$ cat config.mk
export PLATFORM = ihp-sg13g2
export DESIGN_NAME = level_encode
export DESIGN_NICKNAME = d
export VERILOG_FILES = /design/src/rtl/level_encode.sv
export SDC_FILE = /design/constraint.sdc
export NUM_CORES = 1
export LEC_CHECK = 0
export CAP_MARGIN = 25
export CORE_MARGIN = 20
export CORE_UTILIZATION = 65
export CTS_CLUSTER_DIAMETER = 50
export DETAILED_ROUTE_END_ITERATION = 10
export DONT_BUFFER_PORTS = 1
export PLACE_DENSITY = 0.82
export SLEW_MARGIN = 20
export SYNTH_ARGS = -nofsm -noshare
export SYNTH_HDL_FRONTEND = slang
export SYNTH_SLANG_ARGS = --single-unit
$ cat constraint.sdc
create_clock -name Clk -period 7 [get_ports Clk]
set_clock_uncertainty 0.2 [all_clocks]
set_input_delay 2.1 -clock Clk [delete_from_list [all_inputs] [get_ports Clk]]
set_output_delay 2.1 -clock Clk [all_outputs]
set_load 0.1 [all_outputs]
$ cat src/rtl/level_encode.sv
// rtl/level_encode.sv - CAVLC level encoder: trailing-one signs plus adaptive level_prefix/level_suffix codewords
// Define LEVEL_ENC_STATS_EN to add the BitCount output (bits emitted in the current block).
module level_encode #(
    parameter int LEVEL_W        = 13,
    parameter int MAX_SUFFIX_LEN = 6
) (
    input  logic               Clk,
    input  logic               nReset,
    input  logic               Start,
    input  logic [4:0]         TotalCoeff,
    input  logic [1:0]         TrailingOnes,
    input  logic [LEVEL_W-1:0] LevelIn,
    input  logic               InValid,
    output logic               InReady,
    output logic [27:0]        CodeBits,
    output logic [4:0]         CodeLen,
    output logic               OutValid,
    input  logic               OutReady,
    output logic               Done,
    output logic               Err
`ifdef LEVEL_ENC_STATS_EN
    ,
    output logic [9:0]         BitCount
`endif
);

    typedef enum logic [2:0] {
        S_IDLE,
        S_T1,
        S_LEVEL,
        S_DRAIN,
        S_DONE
    } state_t;

    localparam logic [2:0] MAX_S = 3'(MAX_SUFFIX_LEN);

    state_t      r_state;
    state_t      w_next;
    logic [4:0]  r_tc;
    logic [4:0]  r_cnt;
    logic [1:0]  r_t1;
    logic [2:0]  r_suffix;
    logic [27:0] r_code_bits;
    logic [4:0]  r_code_len;
    logic        r_out_valid;
    logic        r_err;

    logic             w_start;
    logic             w_accept;
    logic             w_neg;
    logic             w_first;
    logic             w_ovf;
    logic [LEVEL_W:0] w_lvl_x;
    logic [LEVEL_W:0] w_abs;
    logic [LEVEL_W:0] w_thr;
    logic [14:0]      w_lc_raw;
    logic [14:0]      w_lc;
    logic [14:0]      w_base;
    logic [14:0]      w_diff;
    logic [3:0]       w_prefix;
    logic [3:0]       w_nbits;
    logic [11:0]      w_suffix;
    logic [2:0]       w_s1;
    logic [2:0]       w_s_next;
    logic [27:0]      w_code;
    logic [4:0]       w_len;

    assign w_start  = Start && (r_state == S_IDLE);
    assign InReady  = ((r_state == S_T1) || (r_state == S_LEVEL)) && (!r_out_valid || OutReady);
    assign w_accept = InValid && InReady;

    assign w_neg    = LevelIn[LEVEL_W-1];
    assign w_lvl_x  = {w_neg, LevelIn};
    assign w_abs    = w_neg ? ((~w_lvl_x) + (LEVEL_W+1)'(1)) : w_lvl_x;
    assign w_lc_raw = 15'({w_abs, 1'b0}) - (w_neg ? 15'd1 : 15'd2);

    // With fewer than three trailing ones the first remaining level cannot be +-1, so its code space shifts down by 2
    assign w_first  = (r_state == S_LEVEL) && (r_cnt == {3'b000, r_t1}) && (r_t1 != 2'd3);
    assign w_lc     = (w_first && (w_lc_raw >= 15'd2)) ? (w_lc_raw - 15'd2) : w_lc_raw;

    always_comb begin
        w_prefix = 4'd0;
        w_nbits  = 4'd0;
        w_suffix = 12'd0;
        w_diff   = 15'd0;
        w_ovf    = 1'b0;
        w_base   = 15'd15 << r_suffix;
        if ((r_suffix == 3'd0) && (w_lc < 15'd14)) begin
            w_prefix = w_lc[3:0];
        end else if ((r_suffix == 3'd0) && (w_lc < 15'd30)) begin
            w_prefix = 4'd14;
            w_nbits  = 4'd4;
            w_suffix = 12'(w_lc - 15'd14);
        end else if ((r_suffix != 3'd0) && (w_lc < w_base)) begin
            w_prefix = 4'(w_lc >> r_suffix);
            w_nbits  = {1'b0, r_suffix};
            w_suffix = 12'(w_lc & ((15'd1 << r_suffix) - 15'd1));
        end else begin
            w_prefix = 4'd15;
            w_nbits  = 4'd12;
            w_diff   = w_lc - ((r_suffix == 3'd0) ? 15'd30 : w_base);
            if (w_diff > 15'd4095) begin
                w_suffix = 12'hFFF;
                w_ovf    = 1'b1;
            end else begin
                w_suffix = w_diff[11:0];
            end
        end
    end

    // Prefix zeros contribute nothing to the value; only the marker bit and suffix are set
    always_comb begin
        w_code = 28'd0;
        w_len  = 5'd0;
        if (r_state == S_T1) begin
            w_code = {27'd0, w_neg};
            w_len  = 5'd1;
        end else begin
            w_code = (28'd1 << w_nbits) | {16'd0, w_suffix};
            w_len  = {1'b0, w_prefix} + {1'b0, w_nbits} + 5'd1;
        end
    end

    assign w_s1     = (r_suffix == 3'd0) ? 3'd1 : r_suffix;
    assign w_thr    = (LEVEL_W+1)'(3) << (w_s1 - 3'd1);
    assign w_s_next = ((w_abs > w_thr) && (w_s1 < MAX_S)) ? (w_s1 + 3'd1) : w_s1;

    always_comb begin
        w_next = r_state;
        case (r_state)
            S_IDLE: begin
                if (Start) begin
                    if (TotalCoeff == 5'd0) begin
                        w_next = S_DONE;
                    end else if (TrailingOnes != 2'd0) begin
                        w_next = S_T1;
                    end else begin
                        w_next = S_LEVEL;
                    end
                end
            end
            S_T1: begin
                if (w_accept && ((r_cnt + 5'd1) == {3'b000, r_t1})) begin
                    w_next = (r_tc == {3'b000, r_t1}) ? S_DRAIN : S_LEVEL;
                end
            end
            S_LEVEL: begin
                if (w_accept && ((r_cnt + 5'd1) == r_tc)) begin
                    w_next = S_DRAIN;
                end
            end
            S_DRAIN: begin
                if (!r_out_valid || OutReady) begin
                    w_next = S_DONE;
                end
            end
            S_DONE:  w_next = S_IDLE;
            default: w_next = S_IDLE;
        endcase
    end

    always_ff @(posedge Clk or negedge nReset) begin
        if (!nReset) begin
            r_state <= S_IDLE;
        end else begin
            r_state <= w_next;
        end
    end

    always_ff @(posedge Clk or negedge nReset) begin
        if (!nReset) begin
            r_tc        <= 5'd0;
            r_t1        <= 2'd0;
            r_cnt       <= 5'd0;
            r_suffix    <= 3'd0;
            r_code_bits <= 28'd0;
            r_code_len  <= 5'd0;
            r_out_valid <= 1'b0;
            r_err       <= 1'b0;
        end else begin
            if (w_start) begin
                r_tc     <= TotalCoeff;
                r_t1     <= TrailingOnes;
                r_cnt    <= 5'd0;
                r_suffix <= ((TotalCoeff > 5'd10) && (TrailingOnes != 2'd3)) ? 3'd1 : 3'd0;
                r_err    <= 1'b0;
            end
            if (w_accept) begin
                r_cnt       <= r_cnt + 5'd1;
                r_code_bits <= w_code;
                r_code_len  <= w_len;
                r_out_valid <= 1'b1;
                if (r_state == S_LEVEL) begin
                    r_suffix <= w_s_next;
                    if (w_ovf) begin
                        r_err <= 1'b1;
                    end
                end
            end else if (OutReady) begin
                r_out_valid <= 1'b0;
            end
        end
    end

`ifdef LEVEL_ENC_STATS_EN
    logic [9:0] r_bit_count;

    always_ff @(posedge Clk or negedge nReset) begin
        if (!nReset) begin
            r_bit_count <= 10'd0;
        end else if (w_start) begin
            r_bit_count <= 10'd0;
        end else if (r_out_valid && OutReady) begin
            r_bit_count <= r_bit_count + {5'd0, r_code_len};
        end
    end

    assign BitCount = r_bit_count;
`endif

    assign CodeBits = r_code_bits;
    assign CodeLen  = r_code_len;
    assign OutValid = r_out_valid;
    assign Done     = (r_state == S_DONE);
    assign Err      = r_err;

endmodule

# [Word-level counts from Yosys, hierarchy flattened]
# Index checks and enable logic that the tools add are counted.
[word_totals] wordCells=116 ff_bits=53 output_inout_bits=37
[op_classes] shift=5 bitwise_logic=3 muxes=42 reduce_logical=24 n_eq_ne=14 magnitude_cmp=8 n_addsub=11
[op_table] op="$mux 12" count=4
[op_table] op="$mux 15" count=2
[op_table] op="$mux 3" count=10
[op_table] op="$mux 28" count=1
[op_table] op="$or 28x12->28" count=1
[op_table] op="$shl 1x4->28 const A" count=1
[op_table] op="$mux 4" count=6
[op_table] op="$eq 5x2->1" count=3
[op_table] op="$ge 15x2->1 const B" count=1
[op_table] op="$gt 15x12->1 const B" count=1
[op_table] op="$lt 15x15->1" count=1
[op_table] op="$lt 15x4->1 const B" count=1
[op_table] op="$lt 15x5->1 const B" count=1
[op_table] op="$mux 5" count=3
[op_table] op="$shl 4x3->15 const A" count=1
[op_table] op="$shr 15x3->4" count=1
[op_table] op="$sub 15x15->15" count=1
[op_table] op="$sub 15x2->15" count=1
[op_table] op="$sub 15x2->15 const B" count=1
[op_table] op="$add 14x1->14 const B" count=1
[op_table] op="$gt 14x14->1" count=1
[op_table] op="$mux 14" count=1
[op_table] op="$not 14->14" count=1
[op_table] op="$shl 2x3->14 const A" count=1
[op_table] op="27 further kinds" count=61

# [Depth between registers and ports, before layout]
# Gate-level depths: netlist of run 1.
[depth] ltp_word=16 depth_mapped=18

# [Least setup slack after synthesis of run 1]
# Ideal clock, no wire load.
[synth_timing] path_kind="input-to-output" start="input OutReady" end="output InReady" arrival_ps=2888 cell_stages=3 required_time_ps=4700 path_slack_ps=1812 cell_sequence="nand2b_1 > nand2_1 > nor2_1"
[synth_between] elab_chain_cells=2
[synth_rtl] element="from (decl)" line_no="18" text="input logic OutReady,"
[synth_rtl] element="$logic_or 1x1->1" line_no="69" text="assign InReady = ((r_state == S_T1) || (r_state == S_LEVEL)) && (!r_out_valid || OutReady);"
[synth_rtl] element="$logic_and 1x1->1" line_no="69"
[synth_rtl] element="to (decl)" line_no="14" text="output logic InReady,"
# Every way passes these cells.

# [Worst setup path in the final report of run 1]
[layout_timing] start="input LevelIn[0]" end="register r_code_len[3] (netlist: CodeLen[3])"
[layout_between] elab_chain_cells=15
[layout_rtl] element="from (decl)" line_no="12" text="input logic [LEVEL_W-1:0] LevelIn,"
[layout_rtl] element="$not 14->14" line_no="74" text="assign w_abs = w_neg ? ((~w_lvl_x) + (LEVEL_W+1)'(1)) : w_lvl_x;"
[layout_rtl] element="$add 14x1->14" line_no="74"
[layout_rtl] element="$mux 14 (*)" line_no="74"
[layout_rtl] element="$sub 15x2->15 (*)" line_no="75" text="assign w_lc_raw = 15'({w_abs, 1'b0}) - (w_neg ? 15'd1 : 15'd2);"
[layout_rtl] element="$ge 15x2->1" line_no="79" text="assign w_lc = (w_first && (w_lc_raw >= 15'd2)) ? (w_lc_raw - 15'd2) : w_lc_raw;"
[layout_rtl] element="$logic_and 1x1->1" line_no="79"
[layout_rtl] element="$mux 15 (*)" line_no="79"
[layout_rtl] element="$lt 15x15->1" line_no="94" text="end else if ((r_suffix != 3'd0) && (w_lc < w_base)) begin"
[layout_rtl] element="$logic_and 1x1->1" line_no="94"
[layout_rtl] element="$mux 4" line_no="94"
[layout_rtl] element="$mux 4" line_no="90" text="end else if ((r_suffix == 3'd0) && (w_lc < 15'd30)) begin"
[layout_rtl] element="$mux 4" line_no="88" text="if ((r_suffix == 3'd0) && (w_lc < 15'd14)) begin"
[layout_rtl] element="$add 4x4->5 (*)" line_no="120" text="w_len = {1'b0, w_prefix} + {1'b0, w_nbits} + 5'd1;"
[layout_rtl] element="$add 5x1->5 (*)" line_no="120"
[layout_rtl] element="$mux 5 (*)" line_no="115" text="if (r_state == S_T1) begin"
[layout_rtl] element="to (signal assigned)" line_no="191" text="r_code_len <= w_len;"
[layout_rtl] element="to (decl)" line_no="44" text="logic [4:0] r_code_len;"
# Mark *: on every way between the ends. The rest lies on a longest branch, timed or not.
# A chain may end at the register's enable or synchronous reset.

==> flow_metrics.py, run 1 <==
metrics = {
    "outcome": {
        "status": "complete, no violations",
    },
    "timing": {
        "final-setup-viol-count": 0,
        "tightest_slew_ps": 920,
        "rsz0062_at_grt": "false",
        "slew_headroom": 0.633,
        "drv_fanout": 0,
        "hold_violations": 0,
        "fin_crit_ps": 5290,
        "slew_violations": 0,
        "fin_crit_sh": 0.755,
        "setup_tns_ps": 0,
        "max_freq_mhz": 189,
    },
    "synthesis": {
        "synth_area_um2": 9170,
        "postSynthAreaPerCell_um2": 12.0,
        "yosysSeqAreaShare": 0.203,
        "yosys_warnings": 1,
        "syn-instance-count": 765,
        "ys_seq_elements": 38,
        "synth_ff_type": "dfrbpq_1",
        "post_synth_num_cell_types": 39,
    },
    "pwr": {
        "p_clk_frac": 0.068,
        "power_leakage_nw": 318,
        "p_sw_frac": 0.502,
        "power.density_nw_per_um2": 167,
        "share_seq_of_total_power": 0.449,
        "combinationalPowerShare": 0.484,
        "irDropWorstVdd_v": 0.00277,
        "intPower_w": 0.000732,
        "switchingPower_w": 0.000738,
    },
    "route": {
        "via_count": 5733,
        "drt-initial-drc-count": 409,
        "drt-total-wl_mm": 21.9,
        "ant_nets": 0,
        "drtPass1Iterations": 5,
        "routedWlPerCell_um": 29.6,
        "drc": 0,
        "vias_per_cell": 7.75,
    },
    "placement": {
        "place_inst": 729,
        "port_buffers": 0,
        "hpwl_mm": 17.4,
        "gp_congestion": 0.535,
        "dpl_cell_area_um2": 8690,
    },
    "setup_path": {
        "crit_chain": "nor4_2, nand4_1, nand3_1, nand4_1, a22oi_1, nor2_1, nor3_2, a221oi_1, a221oi_1, buf_1, nand3b_1, and2_1, nor4_1, a221oi_1, nand3_1",
        "critPathMaxFanout": 14,
        "critPathKind": "in2reg",
        "critical-path-max-stage-delay_ps": 480,
        "startpoint_type": "input port",
        "end_kind": "register",
        "cpMostUsedCell": "a221oi_1",
        "worst_path_max_delay_cell": "a22oi_1",
        "r2r_cells": 16,
        "crit_required_ps": 6900,
        "arrival_ps": 5190,
    },
    "die": {
        "n_tap_cell": 0,
        "dieHeight_um": 159,
        "pin_count": 62,
        "initial_utilization": 0.682,
        "die_area_um2": 25200,
        "row_count": 30,
        "core_um2": 13400,
        "die_x_um": 159,
    },
    "cells_and_area": {
        "drive_above_1_share": 0.0365,
        "final_core_util": 0.657,
        "area_growth_pct": -3.66,
        "nets": 765,
        "final_area_um2": 8830,
        "diodes": 0,
        "layoutNonFillerInstCount": 740,
    },
    "global_routing": {
        "gr-total-overflow": 0,
        "grt_pass1_vias": 5261,
        "grt_max_degree": 48,
        "track_usage": 0.114,
        "antenna_found_initial": 0,
        "grt_first_pass_wirelength_mm": 34.8,
    },
    "clock_network": {
        "clockBufferDepth": 2,
        "path_clk_slew_ps": 40,
        "clock_sinks": 38,
        "cts_resized": 0,
        "hold_buffers": 0,
        "insertion_delay_ps": 230,
        "ctsHtreeMaxLevel": 3,
        "numCtsBuffers": 9,
        "post_cts.repair.setup_buffers": 0,
        "cts_tree": "done",
        "cts_root_buf": "buf_4",
    },
    "min_path": {
        "hold_depth": 1,
        "hp-class": "reg2reg",
    },
    "job": {
        "cap_violations": 0,
    },
}
worst max-delay path: cells and delay by family:
| family | cells | cell delay [ps] |
|---|---|---|
| compound gates | 4 | 1100 |
| buf+inv | 1 | 220 |
| simple gates | 10 | 1750 |
final cells by class:
| type | instances | area, um2 |
|---|---|---|
| clock buffer | 9 | 131 |
| sequential | 38 | 1860 |
| tie | 15 | 109 |
| multi-input combinational | 615 | 6310 |
| inverter | 27 | 165 |
| clock inverter | 2 | 10.9 |
| fill | 743 | 4610 |
| timing repair buffer | 34 | 247 |
state kept, by name, indices dropped and copies added (netlist names):
register  count
CodeBits     13
CodeLen       5
r_cnt         5
r_tc          5
r_state       3
r_suffix      3
r_t1          2
Err           1
OutValid      1
placed cells by master, fill, tap and decap left out, drive strengths merged, types with 9 or more instances in the layout:
cell | netlist | routed
or2 | 9 | 9
and2 | 24 | 24
nand3b | 12 | 12
buf | 84 | 43
or3 | 9 | 9
mux2 | 12 | 12
xor2 | 9 | 9
inv | 27 | 29
nand2 | 85 | 85
a22oi | 28 | 28
dfrbpq | 38 | 38
or4 | 9 | 9
nand2b | 15 | 15
nand4 | 9 | 9
nor2b | 12 | 12
nand3 | 31 | 31
a21o | 21 | 21
xnor2 | 35 | 35
nor3 | 28 | 28
a21oi | 48 | 48
o21ai | 91 | 91
nor4 | 16 | 16
nor2 | 72 | 72
tielo | 1 | 15
a221oi | 25 | 25
final timing paths:
| kind | endpoint | startpoint | slack [ps] |
|---|---|---|---|
| setup / recovery | CodeLen[3] | LevelIn[0] | 1710 |
| hold / removal | r_tc[4] | r_tc[4] | 150 |
| setup reg to reg | CodeLen[4] | r_state[1] | 3470 |
| hold reg to reg | r_tc[4] | r_tc[4] | 150 |
| max in group asynchronous | r_suffix[0] | nReset | 4790 |
| min in group asynchronous | CodeBits[7] | nReset | 1770 |
cell usage after synthesis (2+ instances only):
| library cell | n | area share |
|---|---|---|
| a22oi_1 | 28 | 0.033 |
| nand3b_1 | 12 | 0.017 |
| nor4_1 | 11 | 0.013 |
| a21o_1 | 20 | 0.028 |
| and3_1 | 6 | 0.0083 |
| nor2_1 | 72 | 0.057 |
| a21oi_2 | 3 | 0.0048 |
| xor2_1 | 9 | 0.014 |
| buf_2 | 12 | 0.012 |
| nor4_2 | 5 | 0.012 |
| o21ai_1 | 91 | 0.090 |
| nand2_2 | 3 | 0.0036 |
| dfrbpq_1 | 38 | 0.20 |
| nand4_1 | 9 | 0.011 |
| buf_4 | 8 | 0.013 |
| nand2_1 | 82 | 0.065 |
| xnor2_1 | 35 | 0.055 |
| inv_1 | 25 | 0.015 |
| nand2b_1 | 15 | 0.015 |
| and2_1 | 24 | 0.024 |
| buf_8 | 6 | 0.015 |
| a221oi_1 | 25 | 0.040 |
| nor2b_1 | 12 | 0.012 |
| mux4_1 | 2 | 0.0083 |
| nor3_2 | 4 | 0.0071 |
| or2_1 | 9 | 0.0089 |
| and4_1 | 7 | 0.011 |
| nor3_1 | 24 | 0.024 |
| buf_1 | 57 | 0.045 |
| mux2_1 | 12 | 0.024 |
| nand3_1 | 31 | 0.031 |
| or3_1 | 9 | 0.012 |
| a21oi_1 | 45 | 0.045 |
| or4_1 | 9 | 0.014 |
logic make-up (layout without fill, tap and decap cells):
logic type                count (synthesis)  count (layout)  synth area share
AOI/OAI and AO/OA                       213             213             0.241
xor gates and xnor gates                 44              44            0.0697
buffers and inverters                   111              72             0.108
DFF                                      38              38             0.203
muxes                                    14              14            0.0321
other                                     1              15          0.000792
and+or+nand+nor                         344             344             0.345
per-layer routing:
layer / vias to the layer above / track usage / wire [um]
Metal1: 2647 / - / -
Metal2: 2675 / 0.285 / 10100
Metal3: 397 / 0.182 / 9850
Metal4: 14 / 0.00339 / 1920
Metal5: - / 0 / 76
power by group through the flow:
stage,sequential (W),clock [W],combinational [W]
2_1_floorplan,0.000620,0,0.000590
3_3_place_gp,0.000664,0,0.000670
5_1_grt,0.000671,0.000107,0.000770
6_report,0.000660,0.0000995,0.000711
4_1_cts,0.000663,0.000100,0.000692
3_5_place_dp,0.000666,0,0.000688
per-stage QoR:
stage | setup WS, ps | total power (W) | hold WS [ps]
after floorplan | 1810 | 0.00121 | 109
after global placement | 1770 | 0.00133 | 128
after detailed placement | 1620 | 0.00135 | 137
after CTS | 1720 | 0.00146 | 148
after global routing | 1570 | 0.00155 | 171
final | 1710 | 0.00147 | 146
(Power assumes the default switching activity.)
==> run 2, diff against run 1 <==
Settings changed: ABC_AREA from default to 1.
Clock period 7 ns to 5 ns, I/O delays scaled along.
==> flow_metrics.py, run 2 <==
metrics = {
    "global_routing": {
        "grt_first_pass_wirelength_mm": 25.5,
        "antenna_found_initial": 0,
        "grt_pass1_vias": 4090,
        "grt_max_degree": 39,
        "gr-total-overflow": 0,
        "track_usage": 0.102,
    },
    "setup_path": {
        "crit_required_ps": 4910,
        "startpoint_type": "input port",
        "end_kind": "register",
        "critPathMaxFanout": 6,
        "arrival_ps": 4530,
        "critPathKind": "in2reg",
    },
    "placement": {
        "place_inst": 667,
        "port_buffers": 0,
        "gp_congestion": 0.521,
        "hpwl_mm": 13.3,
    },
    "cells_and_area": {
        "largest_reg_flops": 13,
        "layoutNonFillerInstCount": 680,
        "layout_commonest_cell": "nand2_1",
        "diodes": 0,
        "drive_above_1_share": 0.0853,
        "area_growth_pct": 0.393,
        "mostFrequentLayoutCells": "nand2_1 (140), inv_1 (87), nor2_1 (80)",
        "nets": 705,
    },
    "clock_network": {
        "cts_root_buf": "buf_4",
        "cts_tree": "done",
        "insertion_delay_ps": 220,
        "numCtsBuffers": 9,
        "clock_sinks": 38,
        "ctsHtreeMaxLevel": 3,
        "path_clk_slew_ps": 40,
        "clockBufferDepth": 2,
    },
    "timing": {
        "setup_tns_ps": 0,
        "timing.hold.ws_ps": 128,
        "tightest_slew_ps": 508,
        "hold_violations": 0,
        "rsz0062_at_grt": "false",
        "slew_violations": 0,
        "max_freq_mhz": 217,
        "fin_crit_sh": 0.924,
        "slew_headroom": 0.798,
        "drv_fanout": 0,
        "fin_crit_ps": 4620,
        "final-setup-viol-count": 0,
    },
    "job": {
        "cap_violations": 0,
    },
    "pwr": {
        "irDropWorstVdd_v": 0.00783,
        "power_leakage_nw": 239,
        "power.density_nw_per_um2": 270,
        "p_total_w": 0.00200,
    },
    "synthesis": {
        "syn-instance-count": 669,
        "synth_compound_area_frac": 0.126,
        "synth-simple-area-share": 0.431,
        "post_synth_num_cell_types": 35,
        "muxShareOfSynthArea": 0.0123,
        "synth_comb_area_leader": "simple AND/OR/NAND/NOR gates",
        "synthTopCellsByCount": "nand2_1 (140), inv_1 (85), nor2_1 (80)",
        "postSynthAreaPerCell_um2": 11.0,
        "ys_seq_elements": 38,
        "synth_area_um2": 7380,
        "yosysTopAreaCellShare": 0.252,
        "yosys.area.top_type": "dfrbpq_1",
        "yosysSeqAreaShare": 0.252,
        "yosysMostFrequentCell": "nand2_1",
        "synthXorXnorAreaFrac": 0.0629,
        "yosys_warnings": 1,
        "synth_ff_type": "dfrbpq_1",
        "yosys-top-cells-area": "dfrbpq_1 (25%), nand2_1 (14%), nor2_1 (7.9%)",
    },
    "route": {
        "drc": 0,
        "via_count": 4323,
        "routedWlPerCell_um": 23.4,
        "drt-initial-drc-count": 287,
        "wl_metal2_mm": 8.04,
        "ant_nets": 0,
        "highest_layer": "Metal5",
        "vias_per_cell": 6.36,
        "drtPass1Iterations": 5,
        "drt-total-wl_mm": 15.9,
        "dr_wl_metal4_um": 952,
        "route.metal3.wl_mm": 6.87,
    },
    "die": {
        "pin_count": 62,
        "n_tap_cell": 0,
        "dieHeight_um": 147,
        "die_area_um2": 21500,
        "die_x_um": 147,
        "row_count": 27,
        "core_um2": 10800,
        "initial_utilization": 0.682,
    },
    "min_path": {
        "hp-class": "reg2reg",
    },
    "outcome": {
        "status": "complete, no violations",
    },
}
==> run 2: per-stage QoR <==
stage / worst slack, ps / utilization / area (um2)
final: 382 / 0.684 / 7410
after global routing: 120 / 0.684 / 7410
after CTS: 321 / 0.682 / 7390
after detailed placement: 87.7 / 0.669 / 7250
after global placement: 267 / 0.669 / 7250
after floorplan: 843 / - / 7480
==> run 2: per-layer routing <==
metal,global-route usage,up-vias
Metal1,-,2170
Metal5,0,-
Metal4,0.000859,14
Metal2,0.263,1943
Metal3,0.155,196
==> run 2: power breakdown <==
group          total [W]  switching (W)  internal (W)
clock network   0.000136      0.0000691     0.0000671
registers       0.000954       0.000337      0.000618
logic           0.000908       0.000587      0.000321
total            0.00200       0.000993       0.00101
==> run 2: critical path: stages <==
cell and delay [ps]:
nor2_2 90, nand4_1 260, nor2_2 180, nor2_1 80, xnor2_1 160, nor2_1 70, nor2_1 110, nand2_1 110
nor2_2 90, nand3_1 120, nor2_2 110, nor2b_2 70, nand3_1 70, nand2_1 130, nor2_1 80, inv_1 90
nor3_1 160, nand2b_1 110, nor2b_2 80, nand2b_1 120, a22oi_1 170, nand3_1 180, a21oi_2 120, nor2_1 60
nor2b_1 70, nand2_1 60, nand3_1 50, nand2_1 40
==> run 2: area by class of cell <==
class	instances	area, um2
multi-input cells	509	4670
clock buffers	9	131
flip-flops and latches	38	1860
clock inverters	2	10.9
fillers	598	3420
inverters	90	499
tie cells	15	109
repair buffers	17	131
==> run 2: cell families (layout without fill, tap and decap cells) <==
| family | Yosys count | count (layout) |
|---|---|---|
| buf+inv | 121 | 118 |
| flops | 38 | 38 |
| xor+xnor | 32 | 32 |
| mux | 5 | 5 |
| compound gates | 95 | 95 |
| other cells | 1 | 15 |
| simple gates | 377 | 377 |
==> run 2: worst paths after layout <==
kind	from	end	slack [ps]	depth (start not counted)
worst max-delay path	LevelIn[0]	CodeLen[3]	380	28
worst min-delay path	r_cnt[4]	r_cnt[4]	130	2
worst max register to register	r_cnt[0]	CodeLen[3]	1950	22
worst min register to register	r_cnt[4]	r_cnt[4]	130	2
max in group asynchronous	nReset	r_state[0]	3390	0
min in group asynchronous	nReset	CodeLen[1]	1170	0
==> run 2: timing repair <==
item,CTS,global route
gates resized for setup,0,0
setup buffers,0,2
setup endpoints to repair,0,5
hold buffers,0,0
==> run 3, diff against run 2 <==
Settings changed: CELL_PAD_IN_SITES_DETAIL_PLACEMENT from default to 0, CELL_PAD_IN_SITES_GLOBAL_PLACEMENT from default to 1, CORE_MARGIN 20 to default, CORE_UTILIZATION 65 to 48, PLACE_DENSITY 0.82 to default, PLACE_DENSITY_LB_ADDON from default to 0.1.
==> flow_metrics.py, run 3 (same netlist as run 2, synthesis figures left out) <==
metrics = {
    "outcome": {
        "status": "complete, no violations",
    },
    "die": {
        "row_count": 32,
        "dieHeight_um": 159,
        "n_tap_cell": 0,
        "die_area_um2": 25300,
        "core_um2": 14900,
        "initial_utilization": 0.495,
        "die_x_um": 159,
        "pin_count": 62,
    },
    "cells_and_area": {
        "layout_commonest_cell": "nand2_1",
        "diodes": 0,
        "drive_above_1_share": 0.0838,
        "mostFrequentLayoutCells": "nand2_1 (140), inv_1 (87), nor2_1 (80)",
        "nets": 705,
        "area_growth_pct": 0.295,
        "largest_reg_flops": 13,
        "fill_cells": 978,
    },
    "placement": {
        "port_buffers": 0,
        "gp_congestion": 0.520,
        "post-place-ws_ps": 64.0,
        "hpwl_mm": 13.8,
    },
    "global_routing": {
        "use_metal2": 0.218,
        "grtUsagemetal4": 0.00320,
        "metal3_usage": 0.145,
        "gr-total-overflow": 0,
        "grt_max_degree": 39,
        "track_usage": 0.0894,
        "antenna_found_initial": 0,
        "grt_first_pass_wirelength_mm": 26.5,
        "grt-busiest-layer": "Metal2",
        "grt_pass1_vias": 4150,
    },
    "setup_path": {
        "critPathLaunch": "LevelIn[0]",
        "critical-path-max-stage-delay_ps": 220,
        "worst_path_max_delay_cell": "nand4_1",
        "critPathMaxFanout": 6,
        "startpoint_type": "input port",
        "critPathKind": "in2reg",
        "cpMostUsedCell": "nor2_1",
        "end_kind": "register",
        "crit_required_ps": 4910,
        "arrival_ps": 4590,
        "r2r_start": "r_cnt[0]",
    },
    "timing": {
        "slew_violations": 0,
        "tightest_slew_ps": 470,
        "hold_violations": 0,
        "fin_crit_ps": 4680,
        "drv_fanout": 0,
        "rsz0062_at_grt": "false",
        "slew_headroom": 0.812,
        "fin_crit_sh": 0.937,
        "final-setup-viol-count": 0,
        "max_freq_mhz": 214,
        "post-route-worst-setup-slack_ps": 317,
        "setup_tns_ps": 0,
    },
    "clock_network": {
        "ctsHtreeMaxLevel": 3,
        "path_clk_slew_ps": 40,
        "cts_tree": "done",
        "clockBufferDepth": 2,
        "cts_root_buf": "buf_4",
        "numCtsBuffers": 9,
        "insertion_delay_ps": 230,
        "clock_sinks": 38,
    },
    "min_path": {
        "worstHoldStart": "r_cnt[2]",
        "hp-class": "reg2reg",
    },
    "route": {
        "drc": 0,
        "drt-total-wl_mm": 16.6,
        "via_count": 4189,
        "vias_per_cell": 6.16,
        "routedWlPerCell_um": 24.4,
        "drt-initial-drc-count": 340,
        "ant_nets": 0,
        "drtPass1Iterations": 5,
    },
    "pwr": {
        "power_leakage_nw": 483,
        "power.density_nw_per_um2": 270,
        "irDropWorstVdd_v": 0.00488,
    },
    "job": {
        "cap_violations": 0,
    },
}
==> run 3: changes by cell type in the layout (fill, tap and decap cells not counted) <==
cell	change
buf_1	+1
buf_4	-1
==> run 3: repair_timing <==
item                                    CTS  global route
hold buffers                              0             0
endpoints found under the setup margin    0             3
endpoints found under the hold margin     0             0
gates resized for setup                   0             0
setup buffers                             0             2
==> run 3: metrics by stage <==
step | utilization | cell area, um2 | power (W) | std cells | hold slack, ps
after global placement | 0.486 | 7250 | 0.00185 | 667 | 93.8
after global routing | 0.496 | 7400 | 0.00213 | 680 | 147
after CTS | 0.495 | 7390 | 0.00200 | 678 | 124
after detailed placement | 0.486 | 7250 | 0.00185 | 667 | 111
after floorplan | - | 7480 | 0.00167 | 683 | 78.1
final | 0.496 | 7400 | 0.00200 | 680 | 122
==> run 3: path summary, 6_finish.rpt <==
path / cells past startpoint / slack, ps / endpoint
min reg2reg: 2 / 120 / r_cnt[2]
min in group asynchronous: 0 / 1170 / r_state[2]
max in group asynchronous: 0 / 3380 / CodeBits[10]
max reg2reg: 22 / 1990 / CodeLen[3]
min: 2 / 120 / r_cnt[2]
max: 29 / 320 / CodeLen[3]
==> run 3: final cells by class <==
cell class | instances | area (um2) | area share
multi-input combinational | 509 | 4670 | 0.631
sequential | 38 | 1860 | 0.251
inverter | 90 | 499 | 0.0674
clock buffer | 9 | 131 | 0.0176
timing repair buffer | 17 | 123 | 0.0167
tie | 15 | 109 | 0.0147
clock inverter | 2 | 10.9 | 0.00147
==> run 3: per-layer routing <==
metal   wire, um  part of all wire
Metal3      7720              0.46
Metal2      8040              0.48
Metal4       832             0.050
Metal5        17            0.0010
==> run 3: critical path, delay by kind of cell <==
family | cells | cell delay (ps)
AND/OR/NAND/NOR | 24 | 2420
AO/OA/AOI/OAI | 2 | 270
buffers and inverters | 2 | 250
XOR/XNOR | 1 | 150
==> run 3: report_power, final <==
| group | switching, W | internal [W] |
|---|---|---|
| Combinational | 0.000579 | 0.000320 |
| Sequential | 0.000340 | 0.000617 |
| Clock | 0.0000725 | 0.0000672 |
